<file path="config.mk">
export PLATFORM = ihp-sg13g2
export DESIGN_NAME = apb_master_mux
export DESIGN_NICKNAME = d
export VERILOG_FILES = /design/src/rtl/apb_master_mux.sv
export SDC_FILE = /design/constraint.sdc
export NUM_CORES = 1
export LEC_CHECK = 0
export BUFFER_PORTS_ARGS = -buffer_cell sg13g2_buf_2
export CAP_MARGIN = 20
export CORE_ASPECT_RATIO = 0.7
export CORE_MARGIN = 17
export CORE_UTILIZATION = 25
export DETAILED_ROUTE_END_ITERATION = 8
export PLACE_DENSITY = 0.53
export RECOVER_POWER = 25
export SETUP_SLACK_MARGIN = 0.4
export SLEW_MARGIN = 30
export SYNTH_ARGS = -nofsm -noshare
export SYNTH_HDL_FRONTEND = slang
export SYNTH_SLANG_ARGS = --single-unit
</file>
<file path="constraint.sdc">
create_clock -name Pclk -period 2.4 [get_ports Pclk]
set_input_delay 0.6 -clock Pclk [delete_from_list [all_inputs] [get_ports Pclk]]
set_output_delay 0.6 -clock Pclk [all_outputs]
set_load 0.01 [all_outputs]
</file>
<file path="src/rtl/apb_master_mux.sv">
// APB master: turns single-shot user requests into SETUP/ACCESS transfers to one of NUM_SLV slaves.
// Optional `APB_TIMEOUT_EN adds an ACCESS wait-cycle limit (TIMEOUT_CYC) that aborts with err=1.
module apb_master_mux #(
  parameter int ADDR_W      = 8,
  parameter int DATA_W      = 8,
  parameter int NUM_SLV     = 4,
  parameter int TIMEOUT_CYC = 16
) (
  input  logic                      Pclk,
  input  logic                      Presetn,
  input  logic                      newd,
  input  logic                      wr,
  input  logic [ADDR_W-1:0]         Addr,
  input  logic [DATA_W-1:0]         datain,
  output logic [DATA_W-1:0]         dataout,
  output logic                      busy,
  output logic                      done,
  output logic                      err,
  output logic [NUM_SLV-1:0]        Psel,
  output logic                      Penable,
  output logic [ADDR_W-1:0]         Paddr,
  output logic [DATA_W-1:0]         PWdata,
  output logic                      Pwrite,
  input  logic [NUM_SLV*DATA_W-1:0] PRdata,
  input  logic [NUM_SLV-1:0]        Pready,
  input  logic [NUM_SLV-1:0]        Pslverr,
  output logic [1:0]                state_dbg
);

  localparam int SLV_BITS = (NUM_SLV > 1) ? $clog2(NUM_SLV) : 1;
  localparam logic [SLV_BITS:0] NUM_SLV_W = (SLV_BITS+1)'(NUM_SLV);

  typedef enum logic [1:0] {IDLE = 2'd0, SETUP = 2'd1, ACCESS = 2'd2} state_t;

  state_t state, state_n;
  logic [SLV_BITS-1:0] idx_q, idx_n;
  logic [NUM_SLV-1:0]  psel_n;
  logic                penable_n, pwrite_n, done_n, err_n;
  logic [ADDR_W-1:0]   paddr_n;
  logic [DATA_W-1:0]   pwdata_n, dataout_n;

  // Request handshake: newd is a one-cycle strobe taken only when state is IDLE
  // and no done pulse is showing; otherwise it is dropped, never queued.
  logic [SLV_BITS-1:0] req_idx;
  logic                req_valid;
  assign req_idx   = Addr[ADDR_W-1 -: SLV_BITS];
  assign req_valid = ({1'b0, req_idx} < NUM_SLV_W);

  logic              sel_ready, sel_err;
  logic [DATA_W-1:0] sel_rdata;
  always_comb begin
    sel_ready = 1'b0;
    sel_err   = 1'b0;
    sel_rdata = '0;
    for (int i = 0; i < NUM_SLV; i++) begin
      if (idx_q == SLV_BITS'(i)) begin
        sel_ready = Pready[i];
        sel_err   = Pslverr[i];
        sel_rdata = PRdata[i*DATA_W +: DATA_W];
      end
    end
  end

`ifdef APB_TIMEOUT_EN
  localparam int CNT_W = $clog2(TIMEOUT_CYC + 1);
  logic [CNT_W-1:0] wait_cnt, wait_cnt_n;
  logic             timed_out;
  assign timed_out = (wait_cnt == CNT_W'(TIMEOUT_CYC));
`endif

  always_comb begin
    state_n   = state;
    idx_n     = idx_q;
    psel_n    = Psel;
    penable_n = Penable;
    paddr_n   = Paddr;
    pwdata_n  = PWdata;
    pwrite_n  = Pwrite;
    dataout_n = dataout;
    done_n    = 1'b0;
    err_n     = 1'b0;
`ifdef APB_TIMEOUT_EN
    wait_cnt_n = wait_cnt;
`endif
    case (state)
      IDLE: begin
        if (newd && !done) begin
          paddr_n  = Addr;
          pwdata_n = datain;
          pwrite_n = wr;
          if (req_valid) begin
            idx_n   = req_idx;
            state_n = SETUP;
            for (int i = 0; i < NUM_SLV; i++) psel_n[i] = (req_idx == SLV_BITS'(i));
          end else begin
            done_n = 1'b1;
            err_n  = 1'b1;
          end
        end
      end
      SETUP: begin
        state_n   = ACCESS;
        penable_n = 1'b1;
`ifdef APB_TIMEOUT_EN
        wait_cnt_n = '0;
`endif
      end
      ACCESS: begin
`ifdef APB_TIMEOUT_EN
        if (timed_out) begin
          state_n   = IDLE;
          psel_n    = '0;
          penable_n = 1'b0;
          done_n    = 1'b1;
          err_n     = 1'b1;
        end else
`endif
        if (sel_ready) begin
          state_n   = IDLE;
          psel_n    = '0;
          penable_n = 1'b0;
          done_n    = 1'b1;
          err_n     = sel_err;
          if (!Pwrite && !sel_err) dataout_n = sel_rdata;
        end else begin
`ifdef APB_TIMEOUT_EN
          wait_cnt_n = wait_cnt + 1'b1;
`endif
        end
      end
      default: state_n = IDLE;
    endcase
  end

  always_ff @(posedge Pclk or negedge Presetn) begin
    if (!Presetn) begin
      state   <= IDLE;
      idx_q   <= '0;
      Psel    <= '0;
      Penable <= 1'b0;
      Paddr   <= '0;
      PWdata  <= '0;
      Pwrite  <= 1'b0;
      dataout <= '0;
      done    <= 1'b0;
      err     <= 1'b0;
      busy    <= 1'b0;
    end else begin
      state   <= state_n;
      idx_q   <= idx_n;
      Psel    <= psel_n;
      Penable <= penable_n;
      Paddr   <= paddr_n;
      PWdata  <= pwdata_n;
      Pwrite  <= pwrite_n;
      dataout <= dataout_n;
      done    <= done_n;
      err     <= err_n;
      busy    <= (state_n != IDLE);
    end
  end

`ifdef APB_TIMEOUT_EN
  always_ff @(posedge Pclk or negedge Presetn) begin
    if (!Presetn) wait_cnt <= '0;
    else          wait_cnt <= wait_cnt_n;
  end
`endif

  assign state_dbg = state;

endmodule

</file>
==> results of run 1 <==
[area by class of cell]
| cell class | instances | area [um2] | area share |
|---|---|---|---|
| clock inverters | 5 | 27.2 | 0.00688 |
| inverters | 4 | 21.8 | 0.00550 |
| clock buffers | 9 | 131 | 0.0330 |
| flip-flops and latches | 35 | 1710 | 0.433 |
| multi-input cells | 68 | 1120 | 0.282 |
| repair buffers | 107 | 945 | 0.239 |
[registers in the layout (all words and copies together), names as in the netlist]
signal,flops
PWdata,8
Paddr,8
dataout,8
Psel,4
state_dbg,2
Penable,1
Pwrite,1
busy,1
done,1
err,1
[report_power, final]
part	internal, W	total [W]	switching [W]
Combinational	0.000501	0.000826	0.000325
Clock	0.000144	0.000287	0.000143
Sequential	0.00117	0.00129	0.000114
[cell usage in the layout (no fill, tap or decap)]
master,n
or2_1,2
a22oi_1,1
nand2_1,4
and3_1,1
nor2b_1,1
dfrbpq_1,35
buf_2,93
mux2_1,28
nand2b_1,2
inv_1,9
nor4_1,1
or3_1,1
o21ai_1,6
buf_1,14
mux4_1,8
buf_4,9
nand3_1,7
nor2_1,1
a21oi_1,1
nand3b_1,3
nand4_1,1
[worst max-delay path: cells and delay by family]
family | cells | cell delay, ns
AOI/OAI and AO/OA | 1 | 0.48
muxes | 2 | 0.37
and+or+nand+nor | 1 | 0.22
buffers and inverters | 1 | 0.05
[cell families after synthesis]
family,count (synthesis),synth area share
AO/OA/AOI/OAI,8,0.0255
flip-flops,35,0.587
AND/OR/NAND/NOR,24,0.0789
multiplexers,36,0.278
buffers and inverters,11,0.0298
[through the flow]
stage	util	std cells	power (W)
2_1_floorplan	-	114	0.00180
3_3_place_gp	0.340	214	0.00215
3_5_place_dp	0.340	214	0.00215
4_1_cts	0.354	228	0.00244
5_1_grt	0.354	228	0.00254
6_report	0.354	228	0.00240
[worst min path at each step]
stage,start,endpoint,slack [ns],depth (start not counted)
after floorplan,Penable$_DFFE_PN0P_,Penable$_DFFE_PN0P_,0.29,2
after global placement,Penable$_DFFE_PN0P_,Penable$_DFFE_PN0P_,0.29,2
after detailed placement,Penable$_DFFE_PN0P_,Penable$_DFFE_PN0P_,0.29,2
after CTS,Penable$_DFFE_PN0P_,Penable$_DFFE_PN0P_,0.30,2
after global routing,Psel[0]$_DFFE_PN0P_,Psel[0]$_DFFE_PN0P_,0.33,2
final,Penable$_DFFE_PN0P_,Penable$_DFFE_PN0P_,0.30,2
[routing by layer]
| metal | vias to the layer above | GRT usage | wire, um |
|---|---|---|---|
| Metal5 | - | 0 | 0 |
| Metal4 | 0 | 0 | 8 |
| Metal3 | 4 | 0.0834 | 3330 |
| Metal2 | 547 | 0.104 | 3380 |
| Metal1 | 683 | - | - |
==> impl_results.md, run 1 <==
- Status: complete, no violations
- CTS Hold Buffers Added: 0
- Final setup TNS: 0 ns
- CTS Sinks: 35
- Top-count cell post-synth: dfrbpq_1
- Final wirelength: ~6700 um
- Synth Instances: 114
- Iter 0 DRT Violations: 39
- Die width: 163 um
- WP data arrival: 1.72 ns
- MaxCap Viol Count: 0
- Top Ports: 95
- VDD IR max: 7.08 mV
- Ys Warns: 1
- Largest net degree at the start of global routing: 9
- Mean Syn Cell Area: 25.6 um2
- Initial Util: 0.261
- Max Clock Freq: 621 MHz
- R2r endpoint: dataout[3]$_DFFE_PN0P_
- Slew margin rel.: 0.797
- Die area: 20300 um2
- Final setup viols: 0
- Via-to-Cell Ratio: 5.41
- Worst r2r src: Paddr[7]$_DFFE_PN0P_
- Gpl congestion: 0.516
- Hold_ws: 0.295 ns
- ANT cells: 0
- Final net count: approximately 290
- WS Path Type: in -> reg
- Leakage: 474 nW
- Wire per inst: a little under 30 um
- Total iterations of the first detailed-routing run: 4
- Cell area after layout: 3960 um2
- Pwr per Cell Area: 607 nW/um2
- All-Layer GR Usage: 0.0463
- Clock slew at reported path FFs: 0.04 ns
- Initial antenna violation count: 0
- Most used cell, CP: mux2_1
- Top cell type's share of synthesized area: 0.587
- Largest cells by area after synthesis: dfrbpq_1 59%, mux2_1 17%, mux4_1 10%, nand3_1 2.2%, o21ai_1 1.9%
- Hpwl dp: between 5000 and 6000 um
- Final hold viol count: 0
- Tapcells: 0
- Worst path cell trace: buf_2 -> mux2_1 -> nand3b_1 -> a22oi_1 -> mux2_1
- Vias post-DR: 1234
- H-tree lvl count: 3
- Synth Register Bits: 35
- Layout area overhead: 35.6%
- CTS Buf Count: 9
- Cell taking the most area after synthesis: dfrbpq_1
- Clk buf depth: 2
- Standard-cell rows: 23
- End of the critical path: dataout[3]$_DFFE_PN0P_
- Post-CTS sizing: 0
- Vias in the first global route: approximately 1400
- Worst Max-Slew Pin Slew: 0.508 ns
- Max stage delay cell, worst path: a22oi_1
- RSZ-0062 raised after global routing: false
- Final ANT Viol Nets: 0
- Yosys cell types: 21
- Fin crit share: 0.671
- Core ar.: 11200 um2
- Post-route minimum period: 1.61 ns
- DR DRC count: 0
- Critical path launch point: Pready[0]
- Port Buf Inserts: 94
- Pre-CTS setup slack: 0.549 ns
- Placed cell area: 3800 um2
- First-pass GRT wire length: 9870 um
- Worst skew pair latency: 0.22 ns
- Crit end category: register
- Grt ovf: 0
- Final worst slack: 0.789 ns
- Worst path max stage delay: 0.48 ns
- Filler cell count: 724
- Cell Area, Synth: 2920 um2
- Top post-synthesis cells by count: 35 x dfrbpq_1, 28 x mux2_1, 8 x mux4_1, 7 x nand3_1, 6 x o21ai_1
- CTS root buf: buf_4
- Postcts setup bufs: 0
- Ratio of cells with drive above 1 in the final layout: 0.447
- Max Slew Vio Count: 0
- Critical Path RT: 2.51 ns
- Sequential area share after synthesis: 0.587
- Min-Delay Path Class: reg -> reg
- Die H: 124 um
- Final setup skew: approximately 0.0065 ns
- Crit path launch type: primary input
- TritonCTS clock tree: built
- CP max FO: 8
- Top FF cell, synth: dfrbpq_1
- Max-fanout violation count: 0
- FF-to-FF setup slack: 0.88 ns
- Worst R2R Path Depth: 4
- Syn nets: 174
Note: power is estimated with default switching activity, not from simulation.
==> inputs of run 2 (changes only) <==
PLACE_DENSITY = 0.54   (was 0.53)
clock period = 1.45 ns   (was 2.4 ns; I/O delays follow)
==> run 2 against run 1 <==
Net effect: critical path depth stayed put; clock-buffer cell count stayed put; total power is 77% higher; via count is 5.7% higher; sequential share of layout area is 2.8 points lower; global-route usage hardly changed; combinational power is 100% higher; clock skew is 0.0012 ns lower; register-to-register slack worse by 0.54 ns; final area is 7.1% higher; flip-flop and latch count stayed put; die area stayed put; largest cell class unchanged.
==> impl_results.md, run 2 (synthesis results as in run 1) <==
- Iter 0 DRT Violations: 69
- Wire per inst: 28.7 um
- RSZ-0062 raised after global routing: true
- Vias post-DR: 1304
- MaxCap Viol Count: 0
- VDD IR max: roughly 9.5 mV
- Standard-cell rows: 23
- Worst skew pair latency: 0.22 ns
- WS Path Type: reg -> reg
- Leakage: 461 nW
- Fin crit share: 0.768
- Final ANT Viol Nets: 0
- Final setup viols: 0
- Comb power frac: 0.393
- Post-route minimum period: 1.11 ns
- Total iterations of the first detailed-routing run: 4
- ANT cells: 0
- Top Registers: PWdata (8), Paddr (8), dataout (8)
- CTS Buf Count: 9
- Pwr per Cell Area: 1000 nW/um2
- Routed wl Metal3: 3300 um
- Most common cell after layout, fill and taps aside: buf_2
- DR DRC count: 0
- H-tree lvl count: 3
- Layout area overhead: 45.1%
- Critical Path RT: around 1.6 ns
- CP max FO: 8
- Vias in the first global route: 1498
- CTS Sinks: 35
- Sw power: 0.00100 W
- Crit path launch type: register
- Ratio of cells with drive above 1 in the final layout: 0.477
- Switching Fraction: 0.236
- First-pass GRT wire length: around 10000 um
- Port Buf Inserts: 94
- Final setup TNS: 0 ns
- DR WL Metal4: around 44 um
- CTS root buf: buf_4
- Status: complete, no violations
- Reg power frac: 0.498
- Via-to-Cell Ratio: 5.41
- Core ar.: about 11000 um2
- Die width: around 160 um
- Metal2 WL: ~3600 um
- Initial antenna violation count: 0
- Worst Max-Slew Pin Slew: between 0.2 and 0.25 ns
- Highest metal used: Metal4
- Final wirelength: slightly below 7000 um
- Gpl congestion: 0.532
- Tapcells: 0
- Max Clock Freq: 899 MHz
- TritonCTS clock tree: built
- Grt ovf: 0
- Clock slew at reported path FFs: 0.04 ns
- WP data arrival: around 1.2 ns
- Die H: 124 um
- Final setup skew: 0.00525 ns
- Overall power: 0.00425 W
- Die area: roughly 20000 um2
- Most frequent cells in the layout: 94 x buf_2, 33 x dfrbpq_1, 28 x mux2_1
- Final net count: 298
- Initial Util: 0.261
- Max Slew Vio Count: 0
- Clk buf depth: 2
- Clock share of power: 0.109
- Max-fanout violation count: 0
- Slew margin rel.: 0.916
- Hpwl dp: 5730 um
- Largest net degree at the start of global routing: 9
- CTS Hold Buffers Added: 0
- Top Ports: 95
- All-Layer GR Usage: 0.0461
- Min-Delay Path Class: reg -> reg
- Final hold viol count: 0
- Power Internal: 0.00324 W
- Crit end category: register
-- run 2: cell count changes in the layout (fill, tap and decap cells not counted), sizes merged --
| cell | change |
|---|---|
| buf | +13 |
-- run 2: timing repair --
action | in CTS | in global routing
resized for setup | 12 | 6
endpoints found under the setup margin | 14 | 28
setup buffers | 3 | 5
pin swaps | 0 | 3
-- run 2: power groups by stage --
stage / Combinational [W] / Sequential (W) / Clock, W
2_1_floorplan: 0.000826 / 0.00219 / 0
3_3_place_gp: 0.00143 / 0.00214 / 0
3_5_place_dp: 0.00144 / 0.00214 / 0
4_1_cts: 0.00155 / 0.00213 / 0.000482
5_1_grt: 0.00179 / 0.00216 / 0.000524
6_report: 0.00167 / 0.00212 / 0.000462
-- run 2: final cells by class --
type                            count  area (um2)
Inverter                            4        21.8
Multi-Input combinational cell     68        1130
Timing Repair Buffer              120        1210
Sequential cell                    35        1720
Clock inverter                      5        27.2
Fill cell                         709        6950
Clock buffer                        9         131
-- run 2: metrics by stage --
step	setup slack, ns	util	cell area (um2)	hold WS (ns)	std cells
after global routing	0.290	0.379	4240	0.291	241
after floorplan	0.294	-	2960	0.292	114
after detailed placement	0.175	0.345	3850	0.285	219
after global placement	0.181	0.345	3850	0.282	219
after CTS	0.347	0.368	4120	0.293	236
final	0.337	0.379	4240	0.290	241
-- run 2: worst paths after layout --
kind / startpoint / to / slack, ns / cells after the start
setup reg to reg: Paddr[7]$_DFFE_PN0P_ / dataout[4]$_DFFE_PN0P_ / 0.34 / 5
setup / recovery: Paddr[7]$_DFFE_PN0P_ / dataout[4]$_DFFE_PN0P_ / 0.34 / 5
hold reg to reg: Penable$_DFFE_PN0P_ / Penable$_DFFE_PN0P_ / 0.29 / 2
min in group asynchronous: Presetn / Psel[0]$_DFFE_PN0P_ / 0.53 / 2
max in group asynchronous: Presetn / Paddr[4]$_DFFE_PN0P_ / 0.77 / 2
hold / removal: Penable$_DFFE_PN0P_ / Penable$_DFFE_PN0P_ / 0.29 / 2
-- run 2: layer usage --
metal	vias up	track usage
Metal2	591	0.105
Metal1	706	-
Metal5	-	0
Metal4	0	0
Metal3	7	0.0813
-- run 2: critical path, cell delays in order, from the launching register on --
cell	delay, ns
dfrbpq_2	0.24
mux2_1	0.18
or3_1	0.16
a22oi_1	0.13
buf_8	0.13
mux2_1	0.16
